<file path="src/rtl/reg_scoreboard_pkg.sv">
// reg_scoreboard_pkg: shared register-file widths, counter sizing and scoreboard FSM encoding
package reg_scoreboard_pkg;
  localparam int NREGS  = 32;
  localparam int REG_AW = 5;
  localparam int CNT_W  = 2;
  localparam int BUSY_W = REG_AW + CNT_W;
  typedef enum logic {SB_RUN = 1'b0, SB_DRAIN = 1'b1} sb_state_e;
endpackage

</file>
<file path="src/rtl/reg_scoreboard_sat_counter.sv">
// sb_sat_counter: per-register outstanding-write counter that neither wraps up nor down
module sb_sat_counter
  import reg_scoreboard_pkg::*;
(
  input  logic             clk,
  input  logic             rst,
  input  logic             inc,
  input  logic             dec,
  output logic [CNT_W-1:0] cnt,
  output logic             zero,
  output logic             full
);
  assign zero = cnt == '0;
  assign full = &cnt;
  always_ff @(posedge clk or posedge rst)
    if (rst) cnt <= '0;
    else if (inc && !dec && !full) cnt <= cnt + CNT_W'(1);
    else if (dec && !inc && !zero) cnt <= cnt - CNT_W'(1);
endmodule

</file>
<file path="src/rtl/reg_scoreboard.sv">
// reg_scoreboard: issue-side RAW/overflow scoreboard with flush drain; SB_WB_BYPASS_EN adds writeback forwarding
module reg_scoreboard
  import reg_scoreboard_pkg::*;
(
  input  logic              clk,
  input  logic              rst,
  input  logic              issue_valid,
  input  logic [REG_AW-1:0] rs1,
  input  logic [REG_AW-1:0] rs2,
  input  logic              use_rs1,
  input  logic              use_rs2,
  input  logic [REG_AW-1:0] rd,
  input  logic              rd_we,
  output logic              stall,
  input  logic              wb_valid,
  input  logic [REG_AW-1:0] wb_rd,
  input  logic              flush_req,
  output logic              flush_done,
  output logic [BUSY_W-1:0] busy_count,
  output logic              err_underflow
`ifdef SB_WB_BYPASS_EN
  ,
  output logic              fwd_rs1,
  output logic              fwd_rs2
`endif
);
  sb_state_e state, state_n;
  logic [NREGS-1:0][CNT_W-1:0] cnt;
  logic [NREGS-1:0] zero, full;
  logic hz1_raw, hz2_raw, hz1, hz2, ovf, inc_any, dec_any;
  assign cnt[0]  = '0;
  assign zero[0] = 1'b1;
  assign full[0] = 1'b0;
  for (genvar i = 1; i < NREGS; i++) begin : g_cnt
    sb_sat_counter u_cnt (
      .clk  (clk),
      .rst  (rst),
      .inc  (inc_any && rd == REG_AW'(i)),
      .dec  (dec_any && wb_rd == REG_AW'(i)),
      .cnt  (cnt[i]),
      .zero (zero[i]),
      .full (full[i])
    );
  end
  assign hz1_raw = use_rs1 && rs1 != '0 && cnt[rs1] != '0;
  assign hz2_raw = use_rs2 && rs2 != '0 && cnt[rs2] != '0;
`ifdef SB_WB_BYPASS_EN
  assign fwd_rs1 = hz1_raw && cnt[rs1] == CNT_W'(1) && wb_valid && wb_rd == rs1;
  assign fwd_rs2 = hz2_raw && cnt[rs2] == CNT_W'(1) && wb_valid && wb_rd == rs2;
  assign hz1 = hz1_raw && !fwd_rs1;
  assign hz2 = hz2_raw && !fwd_rs2;
`else
  assign hz1 = hz1_raw;
  assign hz2 = hz2_raw;
`endif
  assign ovf     = rd_we && rd != '0 && full[rd];
  assign stall   = issue_valid && (hz1 || hz2 || ovf || state != SB_RUN || flush_req);
  assign inc_any = issue_valid && !stall && rd_we && rd != '0;
  assign dec_any = wb_valid && wb_rd != '0 && !zero[wb_rd];
  always_comb begin
    flush_done = state == SB_DRAIN && busy_count == '0 && !dec_any;
    state_n    = (state == SB_RUN && flush_req) ? SB_DRAIN : flush_done ? SB_RUN : state;
  end
  always_ff @(posedge clk or posedge rst)
    if (rst) begin
      state         <= SB_RUN;
      busy_count    <= '0;
      err_underflow <= 1'b0;
    end else begin
      state         <= state_n;
      busy_count    <= busy_count + BUSY_W'(inc_any) - BUSY_W'(dec_any);
      err_underflow <= err_underflow || (wb_valid && wb_rd != '0 && zero[wb_rd]);
    end
endmodule

</file>
<file path="config.mk">
export PLATFORM = asap7
export DESIGN_NAME = reg_scoreboard
export DESIGN_NICKNAME = d
export VERILOG_FILES = /design/src/rtl/reg_scoreboard_pkg.sv /design/src/rtl/reg_scoreboard_sat_counter.sv /design/src/rtl/reg_scoreboard.sv
export SDC_FILE = /design/constraint.sdc
export NUM_CORES = 1
export LEC_CHECK = 0
export BUFFER_PORTS_ARGS = -buffer_cell BUFx2_ASAP7_75t_R
export CAP_MARGIN = 20
export CORE_UTILIZATION = 35
export CORNER = BC
export CTS_CLUSTER_SIZE = 12
export DETAILED_ROUTE_END_ITERATION = 8
export GPL_TIMING_DRIVEN = 0
export PLACE_DENSITY = 0.64
export SLEW_MARGIN = 20
export SYNTH_ARGS = -nofsm -noshare
export SYNTH_HDL_FRONTEND = slang
export SYNTH_HIERARCHICAL = 1
export SYNTH_MINIMUM_KEEP_SIZE = 0
export SYNTH_SLANG_ARGS = --single-unit
</file>
<file path="constraint.sdc">
# times in ps, capacitances in fF
create_clock -name clk -period 935 [get_ports clk]
set_input_delay 93.5 -clock clk [delete_from_list [all_inputs] [get_ports clk]]
set_output_delay 93.5 -clock clk [all_outputs]
set_load 0.5 [all_outputs]
</file>
<file path="asap7_excerpts/config.mk">
# Excerpt of asap7/config.mk
# A value set with ?= is a default, which the design's own settings replace.
export DONT_USE_CELLS          = *x1p*_ASAP7* *xp*_ASAP7*
export DONT_USE_CELLS          += SDF* ICG*
export IO_PLACER_H             ?= M4
export IO_PLACER_V             ?= M5
export MIN_ROUTING_LAYER       ?= M2
export MIN_CLK_ROUTING_LAYER   ?= M4
export MAX_ROUTING_LAYER       ?= M7
</file>
<file path="asap7_excerpts/tech.lef">
# Excerpt of asap7/lef/asap7_tech_1x_201209.lef
LAYER M1
  TYPE ROUTING ;
  DIRECTION VERTICAL ;
  PITCH 0.036 ;
  WIDTH 0.018 ;
END M1
LAYER M2
  TYPE ROUTING ;
  DIRECTION HORIZONTAL ;
  WIDTH 0.018 ;
  PITCH 0.045 0.036 ;
END M2
LAYER M3
  TYPE ROUTING ;
  DIRECTION VERTICAL ;
  PITCH 0.036 ;
  WIDTH 0.018 ;
END M3
LAYER M4
  TYPE ROUTING ;
  DIRECTION HORIZONTAL ;
  PITCH 0.048 ;
  WIDTH 0.024 ;
END M4
LAYER M5
  TYPE ROUTING ;
  DIRECTION VERTICAL ;
  PITCH 0.048 ;
  WIDTH 0.024 ;
END M5
LAYER M6
  TYPE ROUTING ;
  DIRECTION HORIZONTAL ;
  PITCH 0.064 ;
  WIDTH 0.032 ;
END M6
LAYER M7
  TYPE ROUTING ;
  DIRECTION VERTICAL ;
  PITCH 0.064 ;
  WIDTH 0.032 ;
  TYPE ROUTING ;
  DIRECTION VERTICAL ;
END M7
# Excerpt of asap7/lef/asap7sc7p5t_28_R_1x_220121a.lef
SITE asap7sc7p5t
  CLASS CORE ;
  SIZE 0.054 BY 0.270 ;
END asap7sc7p5t
</file>
<file path="asap7_excerpts/setRC.tcl">
# Excerpt of asap7/setRC.tcl
# Resistance in kohm and capacitance in fF, per um of wire. Final timing uses extracted values instead.
set_layer_rc -layer M2 -resistance 4.62311E-02 -capacitance 1.84542E-01
set_layer_rc -layer M3 -resistance 3.63251E-02 -capacitance 1.53955E-01
set_layer_rc -layer M4 -resistance 2.03083E-02 -capacitance 1.89434E-01
set_layer_rc -layer M5 -resistance 1.93005E-02 -capacitance 1.71593E-01
set_layer_rc -layer M6 -resistance 1.18619E-02 -capacitance 1.76146E-01
set_layer_rc -layer M7 -resistance 1.25311E-02 -capacitance 1.47030E-01
set_wire_rc -signal -resistance 3.23151E-02 -capacitance 1.73323E-01
set_wire_rc -clock -resistance 5.13971E-02 -capacitance 1.44549E-01
</file>
<file path="asap7_excerpts/cells.lib">
/* Excerpt of the cell library that the flow read, with its values unchanged. Cells: for some kinds
   of gate, the type with the most total area after synthesis. It also covers part of the worst
   setup path after synthesis. Some of that path's arcs have their delay table, with only the index
   points near the path's slews and loads. Of an arc's conditions, only those that set its delay on
   the path are kept. The other tables are samples, cut to their first index points. Units and
   nominal conditions, the same in each file, are given once. Everything else is left out. */
/* asap7/lib/NLDM/asap7sc7p5t_AO_RVT_FF_nldm_211120.lib.gz */
library (asap7sc7p5t_AO_RVT_FF_nldm_211120) {
  delay_model : table_lookup;
  capacitive_load_unit (1,ff);
  leakage_power_unit : "1pW";
  time_unit : "1ps";
  voltage_unit : "1V";
  input_threshold_pct_fall : 50;
  input_threshold_pct_rise : 50;
  nom_temperature : 0;
  nom_voltage : 0.77;
  output_threshold_pct_fall : 50;
  output_threshold_pct_rise : 50;
  slew_lower_threshold_pct_fall : 10;
  slew_lower_threshold_pct_rise : 10;
  slew_upper_threshold_pct_fall : 90;
  slew_upper_threshold_pct_rise : 90;
  operating_conditions (PVT_0P77V_0C) {
    process : 1;
    temperature : 0;
    voltage : 0.77;
  }
  lu_table_template (delay_template_7x7_x1) {
    variable_1 : input_net_transition;
    variable_2 : total_output_net_capacitance;
  }
  cell (AO21x1_ASAP7_75t_R) {
    area : 0.08748;
    pin (Y) {
      direction : output;
      function : "(A1 * A2) + (B)";
      timing () {
        related_pin : "B";
        timing_sense : positive_unate;
        timing_type : combinational;
        when : "(!A1 * A2)";
        cell_fall (delay_template_7x7_x1) {
          index_1 ("10, 20");
          index_2 ("0.72, 1.44");
          values ( \
            "16.1007, 18.2854", \
            "18.1893, 20.3957" \
          );
        }
      }
    }
    pin (A1) {
      direction : input;
      capacitance : 0.620008;
      rise_capacitance : 0.620008;
      fall_capacitance : 0.611597;
    }
    pin (A2) {
      direction : input;
      capacitance : 0.634173;
      rise_capacitance : 0.634173;
      fall_capacitance : 0.634001;
    }
    pin (B) {
      direction : input;
      capacitance : 0.634463;
      rise_capacitance : 0.626818;
      fall_capacitance : 0.634463;
    }
  }
}
/* asap7/lib/NLDM/asap7sc7p5t_INVBUF_RVT_FF_nldm_220122.lib.gz */
library (asap7sc7p5t_INVBUF_RVT_FF_nldm_211120) {
  lu_table_template (delay_template_7x7_x1) {
    variable_1 : input_net_transition;
    variable_2 : total_output_net_capacitance;
  }
  cell (BUFx12f_ASAP7_75t_R) {
    area : 0.26244;
    pin (Y) {
      direction : output;
      function : "A";
      timing () {
        related_pin : "A";
        timing_sense : positive_unate;
        timing_type : combinational;
        cell_fall (delay_template_7x7_x1) {
          index_1 ("5, 10, 20, 40");
          index_2 ("5.76, 11.52, 23.04");
          values ( \
            "12.252, 13.9989, 16.9135", \
            "13.8548, 15.603, 18.5397", \
            "16.8647, 18.6264, 21.5805", \
            "21.2243, 23.0763, 26.1282" \
          );
        }
      }
    }
    pin (A) {
      direction : input;
      capacitance : 2.60175;
      rise_capacitance : 2.60175;
      fall_capacitance : 2.59691;
    }
  }
  cell (INVx1_ASAP7_75t_R) {
    area : 0.04374;
    pin (Y) {
      direction : output;
      function : "!A";
      timing () {
        related_pin : "A";
        timing_sense : negative_unate;
        timing_type : combinational;
        cell_fall (delay_template_7x7_x1) {
          index_1 ("5, 10, 20");
          index_2 ("1.44, 2.88");
          values ( \
            "6.37879, 9.72935", \
            "7.93671, 11.3697", \
            "10.1602, 14.3589" \
          );
        }
      }
    }
    pin (A) {
      direction : input;
      capacitance : 0.683716;
      rise_capacitance : 0.683678;
      fall_capacitance : 0.683716;
    }
  }
}
/* asap7/lib/NLDM/asap7sc7p5t_OA_RVT_FF_nldm_211120.lib.gz */
library (asap7sc7p5t_OA_RVT_FF_nldm_211120) {
  lu_table_template (delay_template_7x7_x1) {
    variable_1 : input_net_transition;
    variable_2 : total_output_net_capacitance;
  }
  cell (OA33x2_ASAP7_75t_R) {
    area : 0.1458;
    pin (Y) {
      direction : output;
      function : "(A1 * B1) + (A1 * B2) + (A1 * B3) + (A2 * B1) + (A2 * B2) + (A2 * B3) + (A3 * B1) + (A3 * B2) + (A3 * B3)";
      timing () {
        related_pin : "A1";
        timing_sense : positive_unate;
        timing_type : combinational;
        when : "(!A2 * !A3 * B1 * B2 * B3)";
        cell_fall (delay_template_7x7_x1) {
          index_1 ("5, 10, 20");
          index_2 ("1.44, 2.88");
          values ( \
            "29.4988, 32.554", \
            "30.4004, 33.4524", \
            "32.0717, 35.1144" \
          );
        }
      }
    }
    pin (A1) {
      direction : input;
      capacitance : 0.578531;
      rise_capacitance : 0.577624;
      fall_capacitance : 0.578531;
    }
    pin (A2) {
      direction : input;
      capacitance : 0.549407;
      rise_capacitance : 0.548142;
      fall_capacitance : 0.549407;
    }
    pin (A3) {
      direction : input;
      capacitance : 0.613542;
      rise_capacitance : 0.613542;
      fall_capacitance : 0.606359;
    }
    pin (B1) {
      direction : input;
      capacitance : 0.612837;
      rise_capacitance : 0.605274;
      fall_capacitance : 0.612837;
    }
    pin (B2) {
      direction : input;
      capacitance : 0.593412;
      rise_capacitance : 0.585787;
      fall_capacitance : 0.593412;
    }
    pin (B3) {
      direction : input;
      capacitance : 0.648884;
      rise_capacitance : 0.648884;
      fall_capacitance : 0.648572;
    }
  }
}
/* asap7/lib/NLDM/asap7sc7p5t_SIMPLE_RVT_FF_nldm_211120.lib.gz */
library (asap7sc7p5t_SIMPLE_RVT_FF_nldm_250407) {
  lu_table_template (delay_template_7x7) {
    variable_1 : input_net_transition;
    variable_2 : total_output_net_capacitance;
  }
  power_lut_template (power_template_7x7) {
    variable_1 : input_transition_time;
    variable_2 : total_output_net_capacitance;
  }
  cell (AND3x1_ASAP7_75t_R) {
    area : 0.08748;
    cell_leakage_power : 64.4823;
    leakage_power () {
      value : 64.4823;
    }
    pin (Y) {
      direction : output;
      function : "(A * B * C)";
    }
    pin (A) {
      direction : input;
      capacitance : 0.653322;
      rise_capacitance : 0.652422;
      fall_capacitance : 0.653322;
    }
    pin (B) {
      direction : input;
      capacitance : 0.612447;
      rise_capacitance : 0.612447;
      fall_capacitance : 0.601276;
    }
    pin (C) {
      direction : input;
      capacitance : 0.645417;
      rise_capacitance : 0.645417;
      fall_capacitance : 0.633478;
    }
  }
  cell (AND5x2_ASAP7_75t_R) {
    area : 0.2916;
    pin (Y) {
      direction : output;
      function : "(A * B * C * D * E)";
      timing () {
        related_pin : "D";
        timing_sense : positive_unate;
        timing_type : combinational;
        cell_fall (delay_template_7x7) {
          index_1 ("10, 20");
          index_2 ("5.76, 11.52");
          values ( \
            "27.2811, 34.463", \
            "30.6529, 37.8463" \
          );
        }
      }
    }
    pin (A) {
      direction : input;
      capacitance : 1.08663;
      rise_capacitance : 1.08328;
      fall_capacitance : 1.08663;
    }
    pin (B) {
      direction : input;
      capacitance : 1.0386;
      rise_capacitance : 1.0386;
      fall_capacitance : 1.00759;
    }
    pin (C) {
      direction : input;
      capacitance : 1.07039;
      rise_capacitance : 1.07039;
      fall_capacitance : 1.03911;
    }
    pin (D) {
      direction : input;
      capacitance : 1.03709;
      rise_capacitance : 1.03709;
      fall_capacitance : 1.00225;
    }
    pin (E) {
      direction : input;
      capacitance : 1.02537;
      rise_capacitance : 1.02537;
      fall_capacitance : 0.990492;
    }
  }
  cell (OR3x1_ASAP7_75t_R) {
    area : 0.08748;
    cell_leakage_power : 72.8067;
    leakage_power () {
      value : 72.8067;
    }
    pin (Y) {
      direction : output;
      function : "(A) + (B) + (C)";
      internal_power () {
        related_pin : "C";
        rise_power (power_template_7x7) {
          index_1 ("5, 10, 20");
          index_2 ("0.72, 1.44, 2.88");
          values ( \
            "0.327337, 0.338049, 0.346841", \
            "0.319188, 0.327706, 0.337795", \
            "0.311544, 0.319161, 0.328549" \
          );
        }
      }
    }
    pin (A) {
      direction : input;
      capacitance : 0.653695;
      rise_capacitance : 0.653695;
      fall_capacitance : 0.652467;
    }
    pin (B) {
      direction : input;
      capacitance : 0.613187;
      rise_capacitance : 0.60146;
      fall_capacitance : 0.613187;
    }
    pin (C) {
      direction : input;
      capacitance : 0.646268;
      rise_capacitance : 0.633163;
      fall_capacitance : 0.646268;
    }
  }
  cell (OR4x1_ASAP7_75t_R) {
    area : 0.10206;
    pin (Y) {
      direction : output;
      function : "(A) + (B) + (C) + (D)";
      timing () {
        related_pin : "D";
        timing_sense : positive_unate;
        timing_type : combinational;
        cell_rise (delay_template_7x7) {
          index_1 ("40, 80, 160");
          index_2 ("0.72, 1.44");
          values ( \
            "18.5826, 20.7559", \
            "22.7014, 24.9318", \
            "27.4306, 29.745" \
          );
        }
      }
    }
    pin (A) {
      direction : input;
      capacitance : 0.65693;
      rise_capacitance : 0.65693;
      fall_capacitance : 0.65538;
    }
    pin (B) {
      direction : input;
      capacitance : 0.613645;
      rise_capacitance : 0.602144;
      fall_capacitance : 0.613645;
    }
    pin (C) {
      direction : input;
      capacitance : 0.612334;
      rise_capacitance : 0.599666;
      fall_capacitance : 0.612334;
    }
    pin (D) {
      direction : input;
      capacitance : 0.630443;
      rise_capacitance : 0.61667;
      fall_capacitance : 0.630443;
    }
  }
  cell (XNOR2x2_ASAP7_75t_R) {
    area : 0.16038;
    pin (Y) {
      direction : output;
      function : "(A * B) + (!A * !B)";
      timing () {
        related_pin : "B";
        timing_sense : non_unate;
        timing_type : combinational;
        cell_rise (delay_template_7x7) {
          index_1 ("5, 10");
          index_2 ("1.44, 2.88");
          values ( \
            "20.2804, 22.5535", \
            "21.748, 24.0141" \
          );
        }
      }
    }
    pin (A) {
      direction : input;
      capacitance : 1.08224;
      rise_capacitance : 1.07583;
      fall_capacitance : 1.08224;
    }
    pin (B) {
      direction : input;
      capacitance : 1.01434;
      rise_capacitance : 1.01434;
      fall_capacitance : 0.918217;
    }
  }
}
/* asap7/lib/NLDM/asap7sc7p5t_SEQ_RVT_FF_nldm_220123.lib */
library (asap7sc7p5t_SEQ_RVT_FF_nldm_220123) {
  power_lut_template (passive_power_template_7x1) {
    variable_1 : input_transition_time;
  }
  cell (DFFASRHQNx1_ASAP7_75t_R) {
    area : 0.37908;
    leakage_power () {
      value : 190.671;
    }
    pin (QN) {
      direction : output;
      function : "IQN";
    }
    pin (CLK) {
      direction : input;
      capacitance : 0.503152;
      rise_capacitance : 0.503152;
      fall_capacitance : 0.502958;
      internal_power () {
        when : "(!D * !RESETN * !SETN * !QN)";
        rise_power (passive_power_template_7x1) {
          index_1 ("5, 10, 20");
          values ( \
            "0.3345, 0.32966, 0.324972" \
          );
        }
      }
    }
    pin (D) {
      direction : input;
      capacitance : 0.623429;
      rise_capacitance : 0.623429;
      fall_capacitance : 0.620511;
    }
    pin (RESETN) {
      direction : input;
      capacitance : 0.802909;
      rise_capacitance : 0.802909;
      fall_capacitance : 0.800303;
    }
    pin (SETN) {
      direction : input;
      capacitance : 1.16446;
      rise_capacitance : 1.16211;
      fall_capacitance : 1.16446;
    }
    ff (IQN,IQNN) {
      clear : "!SETN";
      clocked_on : "CLK";
      next_state : "!D";
      preset : "!RESETN";
    }
  }
}
</file>
* Word-level counts from Yosys, hierarchy flattened
Index checks and enable logic that the tools add are counted.
** Operators by class
- Add/subtract/negate cells :: 64
- $mul :: 0
- Div/mod/pow operators :: 0
- Magnitude comparators :: 4
- Eq/ne operators :: 62
- Shift operators :: 0
- Multiplexer cells :: 72
- Bitwise operators :: 1
- Reduce and logical (&&, ||, !) cells :: 435
** Operators with widths (count)
- 1-bit logical AND :: 202
- 5-bit == test (second input constant) :: 32
- 2-bit two-way mux :: 64
- 1-bit zero test :: 127
- 5-bit by 4-bit == test with 1-bit output (second input constant) :: 16
- 2-bit nonzero test :: 34
- 2-bit by 1-bit adder with 2-bit output (second input constant) :: 31
- 2-bit zero test :: 31
- 2-bit AND reduction :: 31
- 2-bit by 1-bit subtractor with 2-bit output (second input constant) :: 31
- 5-bit by 3-bit == test with 1-bit output (second input constant) :: 8
- 5-bit by 6-bit less-than comparator with 1-bit output (second input constant) :: 4
- 2-bit binary-select mux with 5-bit select :: 2
- 5-bit by 2-bit == test with 1-bit output (second input constant) :: 4
- 5-bit nonzero test :: 4
- 1-bit binary-select mux with 5-bit select :: 2
- 5-bit by 1-bit == test with 1-bit output (second input constant) :: 2
- 7-bit by 1-bit adder with 7-bit output :: 1
- 7-bit zero test :: 1
- 7-bit by 1-bit subtractor with 7-bit output :: 1
- 1-bit logical OR :: 5
- 1-bit two-way mux :: 4
- 1-bit NOT :: 1
** Storage, ports and cells
- Register bits after elaboration :: 71
- Bits in latches :: 0
- Bits in writable memories :: 0
- ROM bits :: 0
- Bits of input ports :: 28
- Output and inout bits :: 10
- Word-level logic and storage cells :: 672
- Memories kept :: 0

* Longest topological paths before layout
- Word-level depth :: 19
- Mapped depth :: 15
- Gate-level depth less buffers :: 14

* By module
The synthesis kept the hierarchy.
** Modules (own cells, without submodules)
- sb_sat_counter :: times used 31, cells an instance 19, area an instance 2.202 µm², seq. area each 0.758 µm²
- reg_scoreboard :: times used 1, cells an instance 408, area an instance 41.014 µm², seq. area each 3.412 µm²

* Worst setup path before layout
OpenSTA, ideal clock, no wires.
- Path type :: input port to flip-flop
- Start :: input rd[1]
- End :: register busy_count[4]
- Library setup time :: 14.7 ps
- Data arrival time :: 379.9 ps
- Data required time :: 920.3 ps
- Setup slack :: 540.4 ps
- Stages on the path :: 14
- Path buffers :: 2
- Cell sequence :: BUFx6f -> BUFx12f -> OA211x2 -> OA33x2 -> OA211x2 -> OA31x2 -> AND5x2 -> XOR2x2 -> NOR2x1 -> FAx1 -> OR4x1 -> INVx1 -> AO21x1 -> XNOR2x2
** On the way
- Cells in the longest elaborated chain, start to end :: 13
- Elaborated cells between the ends (all ways) :: 15
- Those cells by class :: 2 x add/sub; 2 x mux; 11 x reduce/logical
** Ends and longest elaborated chain
- start, declared :: RTL line reg_scoreboard.sv:12 : input logic [REG_AW-1:0] rd,
- 1-bit binary-select mux with 5-bit select / 5-bit nonzero test (equally long branches) :: RTL line reg_scoreboard.sv:56, reg_scoreboard.sv:58
- 1-bit two-way mux (implied by the code) / 1-bit logical AND (equally long branches) :: RTL line reg_scoreboard.sv:56 : assign ovf = rd_we && rd != '0 && full[rd];
- 1-bit logical AND :: RTL line reg_scoreboard.sv:56
- 1-bit logical OR (3 in a row) :: RTL line reg_scoreboard.sv:57 : assign stall = issue_valid && (hz1 || hz2 || ovf || state != SB_RUN || flush_req);
- 1-bit logical AND :: RTL line reg_scoreboard.sv:57
- 1-bit zero test :: RTL line reg_scoreboard.sv:58 : assign inc_any = issue_valid && !stall && rd_we && rd != '0;
- 1-bit logical AND (2 in a row) :: RTL line reg_scoreboard.sv:58
- 1-bit logical AND * :: RTL line reg_scoreboard.sv:58
- 7-bit by 1-bit adder with 7-bit output * :: RTL line reg_scoreboard.sv:71 : busy_count <= busy_count + BUSY_W'(inc_any) - BUSY_W'(dec_any);
- 7-bit by 1-bit subtractor with 7-bit output * :: RTL line reg_scoreboard.sv:71
- end signal, assigned :: RTL line reg_scoreboard.sv:71
- end, declared :: RTL line reg_scoreboard.sv:19 : output logic [BUSY_W-1:0] busy_count,
Every way passes the cells marked *; elsewhere a longest branch is shown, timed or not. The select of a mux whose other input is x is not followed.
A chain may end at the register's enable or synchronous reset.

* Final worst setup path
- Start :: input wb_rd[0]
- End :: output flush_done
** On the way
- Cells in the longest elaborated chain, start to end :: 6
- Elaborated cells between the ends (all ways) :: 8
- Those cells by class :: 2 x mux; 6 x reduce/logical
** Ends and longest elaborated chain
- start, declared :: RTL line reg_scoreboard.sv:16 : input logic [REG_AW-1:0] wb_rd,
- 1-bit binary-select mux with 5-bit select :: RTL line reg_scoreboard.sv:59 : assign dec_any = wb_valid && wb_rd != '0 && !zero[wb_rd];
- 1-bit two-way mux (implied by the code) :: RTL line reg_scoreboard.sv:59
- 1-bit zero test :: RTL line reg_scoreboard.sv:59
- 1-bit logical AND * :: RTL line reg_scoreboard.sv:59
- 1-bit zero test * :: RTL line reg_scoreboard.sv:61 : flush_done = state == SB_DRAIN && busy_count == '0 && !dec_any;
- 1-bit logical AND * :: RTL line reg_scoreboard.sv:61
- end, declared :: RTL line reg_scoreboard.sv:18 : output logic flush_done,
Marks and branches as above.

* Use of the excerpt's cells after synthesis
** Instances and area
- DFFASRHQNx1 :: count 71, area 26.915 µm²
- OR3x1 :: count 92, area 8.048 µm²
- AND3x1 :: count 86, area 7.523 µm²
- INVx1 :: count 151, area 6.605 µm²
- AO21x1 :: count 44, area 3.849 µm²
- OR4x1 :: count 20, area 2.041 µm²
- XNOR2x2 :: count 6, area 0.962 µm²
- BUFx12f :: count 3, area 0.787 µm²
- OA33x2 :: count 5, area 0.729 µm²
- AND5x2 :: count 1, area 0.292 µm²
- other types (29) :: count 518, area 51.511 µm²
- total :: count 997, area 109.263 µm²

* Cell delays on the worst setup path before layout
OpenSTA, ideal clock, no wires.
** Launch
- Path type :: input port to flip-flop
- Arrival at the input port :: 93.5 ps
** Arc by arc
- BUFx6f :: timing arc A->Y, transitions fall->fall, input slew 0.0 ps, load capacitance 12.51 fF, cell delay 14.7 ps
- BUFx12f :: timing arc A->Y, transitions fall->fall, input slew 14.0 ps, load capacitance 10.17 fF, cell delay 16.4 ps
- OA211x2 :: timing arc A1->Y, transitions fall->fall, input slew 8.8 ps, load capacitance 0.58 fF, cell delay 21.5 ps
- OA33x2 :: timing arc A1->Y, transitions fall->fall, input slew 9.1 ps, load capacitance 0.44 fF, cell delay 28.1 ps
- OA211x2 :: timing arc C->Y, transitions fall->fall, input slew 9.3 ps, load capacitance 0.98 fF, cell delay 27.5 ps
- OA31x2 :: timing arc A1->Y, transitions fall->fall, input slew 10.1 ps, load capacitance 1.62 fF, cell delay 18.5 ps
- AND5x2 :: timing arc D->Y, transitions fall->fall, input slew 10.1 ps, load capacitance 5.50 fF, cell delay 27.0 ps
- XOR2x2 :: timing arc B->Y, transitions fall->rise, input slew 18.1 ps, load capacitance 2.12 fF, cell delay 29.0 ps
- NOR2x1 :: timing arc B->Y, transitions rise->fall, input slew 11.2 ps, load capacitance 1.65 fF, cell delay 9.9 ps
- FAx1 :: timing arc CI->CON, transitions fall->rise, input slew 17.7 ps, load capacitance 2.86 fF, cell delay 28.7 ps
- OR4x1 :: timing arc D->Y, transitions rise->rise, input slew 51.1 ps, load capacitance 0.68 fF, cell delay 19.6 ps
- INVx1 :: timing arc A->Y, transitions rise->fall, input slew 7.9 ps, load capacitance 1.87 fF, cell delay 8.3 ps
- AO21x1 :: timing arc B->Y, transitions fall->fall, input slew 11.2 ps, load capacitance 0.92 fF, cell delay 16.9 ps
- XNOR2x2 :: timing arc B->Y, transitions fall->rise, input slew 9.0 ps, load capacitance 0.62 fF, cell delay 20.2 ps
** At the end point
- Data arrival time :: 379.9 ps
- Data required time :: 920.3 ps
- Setup slack :: 540.4 ps

==> impl_metrics.csv <==
group,metric,value,unit
synthesis,yosys-top-cells-count,"INVx1 (151), OR3x1 (92), AND3x1 (86)",
routing,via_count,8773,
cells_and_area,register_area,26.9,um^2
synthesis,yosys_warnings,63,
synthesis,yosysTopAreaCellShare,24.6,%
status,status,"completed",
cells_and_area,num_antenna_cells,0,
die,core-area,309,um^2
cells_and_area,multi_input_area,65.0,um^2
die,rows,65,
power,ir_worst_vdd,0.820,mV
routing,wl_m3,1350,um
cells_and_area,drive_above_1_share,30.4,%
timing,finalCritPeriodShare,45.5,%
global_routing,grt_max_degree,33,
routing,drt_iter0_markers,211,
clock_tree,clkTransAtPathRegs,17,ps
synthesis,synth_cell_type_count,39,
cells_and_area,postLayoutCellArea,119,um^2
routing,wl_per_cell,2.24,um
critical_path,crit_path_start_kind,"input pin",
cells_and_area,n_fill_cell,1643,
critical_path,cp-end-kind,"output port",
timing,min_period,426,ps
timing,skew,4.14,ps
routing,drt_first_pass_iters,4,
place,placed_area,117,um^2
routing,wl_m4,295,um
synthesis,synthFlopType,"DFFASRHQNx1",
synthesis,yosysMostFrequentCell,"INVx1",
timing,fmax,2.35,GHz
clock_tree,cts_root_buffer,"BUFx4",
synthesis,ys_async_sr_fraction,100,%
clock_tree,cts_buffer_depth,2,
global_routing,grtUsageTotal,8.56,%
timing,worst_pin_slew,104,ps
clock_tree,cts_tree,"done",
global_routing,grt-ovfl-total,0,
synthesis,seq_area_frac_synth,24.6,%
timing,rsz0062_at_grt,"no",
critical_path,criticalPathCategory,"in -> out",
synthesis,synthCells,997,
clock_tree,hold_buffers,0,
synthesis,netlist_area,109,um^2
cells_and_area,nets,1108,
clock_tree,cts_setup_buffers,0,
place,hpwl,2090,um
timing,finalHoldViolations,0,
flow_run,max_cap_viol_count,0,
power,powerDensity,3460,mW/mm^2
die,start_util,35.4,%
synthesis,ys_ff_latch,71,
place,io_buffers,32,
die,num_io_pins,38,
power,p_total,0.411,mW
routing,finalWirelength,2720,um
clock_tree,cts_made_buffers,9,
global_routing,grt_pass1_vias,7695,
clock_tree,cts-htree-levels,3,
place,routabilityCongestion,0.640,
min_path,min_path_type,"reg -> reg",
synthesis,syn_avg_cell_area,0.110,um^2
synthesis,synth_top_cell_by_area,"DFFASRHQNx1",
global_routing,grt_pass1_wl,4080,um
critical_path,critPathArrivalTime,332,ps
routing,postRouteAntennaNets,0,
timing,drv_slew,0,
routing,route.detailed.drc,0,
synthesis,synth_area_leaders,"DFFASRHQNx1 (25%), OR3x1 (7.4%), AND3x1 (6.9%)",
cells_and_area,area_growth,8.59,%
die,die_h,19.7,um
timing,maxSlewHeadroom,67.5,%
clock_tree,clk_latency,50,ps
timing,finalSetupViolCount,0,
power,p_leak,78.4,nW
timing,tns,0,ps
die,die-width,19.7,um
critical_path,critPathRequiredTime,842,ps
die,dieArea,387,um^2
routing,wl_m2,1000,um
clock_tree,cts_resized,0,
routing,viasPerCell,7.23,
clock_tree,clock_sinks,71,
critical_path,cp_max_fo,9,
[path summary, 6_finish.rpt]
kind | from | endpoint | slack [ps] | depth (start not counted)
setup / recovery | wb_rd[0] | flush_done | 509 | 9
hold / removal | busy_count[3] | busy_count[3] | 47 | 1
setup reg to reg | g_cnt[16].u_cnt/cnt[0] | busy_count[4] | 552 | 14
hold reg to reg | busy_count[3] | busy_count[3] | 47 | 1
max in group asynchronous | rst | busy_count[3] | 803 | 2
min in group asynchronous | rst | g_cnt[18].u_cnt/cnt[1] | 75 | 2
[placed cells by master, fill, tap and decap left out, types with 4 or more instances in the layout]
cell / netlist / final
AND2x2: 48 / 48
AND3x1: 86 / 86
AND4x1: 27 / 27
AND5x1: 7 / 7
AO21x1: 44 / 44
AO21x2: 32 / 32
BUFx2: 13 / 46
BUFx3: 4 / 4
BUFx4: 0 / 9
BUFx6f: 36 / 36
DFFASRHQNx1: 71 / 71
INVx1: 151 / 151
INVx2: 34 / 34
NAND2x1: 63 / 63
NAND2x2: 31 / 31
NOR2x1: 74 / 74
OA211x2: 42 / 42
OA21x2: 6 / 6
OA33x2: 5 / 5
OAI21x1: 34 / 34
OR2x2: 14 / 14
OR3x1: 92 / 92
OR4x1: 20 / 20
TIEHIx1: 32 / 71
XNOR2x2: 6 / 6
[metal layers]
metal / global-route usage [%] / part of all wire (%) / up-vias
M1: - / - / 3356
M2: 19.2 / 37 / 4756
M3: 17.6 / 50 / 593
M4: 2.47 / 11 / 68
M5: 2.21 / 2.7 / 0
M6: 0 / 0 / 0
M7: 0 / 0 / -
[state kept, by name (all words and copies together) (netlist names)]
register	flops
err_underflow	1
state	1
g_cnt.u_cnt/cnt	62
busy_count	7
[critical path: stages]
cell	delay (ps)
BUFx2	17
INVx1	29
OA211x2	41
OR4x1	26
AND3x1	17
AND3x1	26
NOR2x1	25
AND5x1	36
BUFx2	16
[cells by family after synthesis]
logic type / share of synthesized area (%)
AOI/OAI and AO/OA: 17.4
DFF: 24.6
adders and majority gates: 0.187
buffers and inverters: 14.6
and+or+nand+nor: 40.7
xor gates and xnor gates: 1.19
other: 1.28
[power breakdown]
group          switching (mW)  total, mW  internal, mW  leakage, nW
combinational          0.0886      0.168        0.0795         68.3
clock                  0.0443     0.0763        0.0320         1.16
sequential             0.0327      0.167         0.134         8.93
[metrics by stage]
| step | cells | hold WS, ps | utilization [%] | setup WS (ps) |
|---|---|---|---|---|
| floorplan | 1036 | 44.3 | - | 540 |
| global placement | 1198 | 47.3 | 37.9 | 487 |
| detailed placement | 1198 | 47.4 | 37.9 | 488 |
| CTS | 1214 | 47.6 | 38.4 | 516 |
| global route | 1214 | 49.7 | 38.4 | 506 |
| finish | 1214 | 46.8 | 38.4 | 509 |
[final cells by class]
type	instances	share of cell area [%]
Clock inverter	5	0.332
Tie cell	71	2.62
Inverter	185	7.24
Clock buffer	11	0.983
Sequential cell	71	22.7
Multi-Input combinational cell	653	54.8
Buffer	56	6.18
Tap cell	130	3.19
Timing Repair Buffer	32	1.97
(Power assumes the default switching activity.)
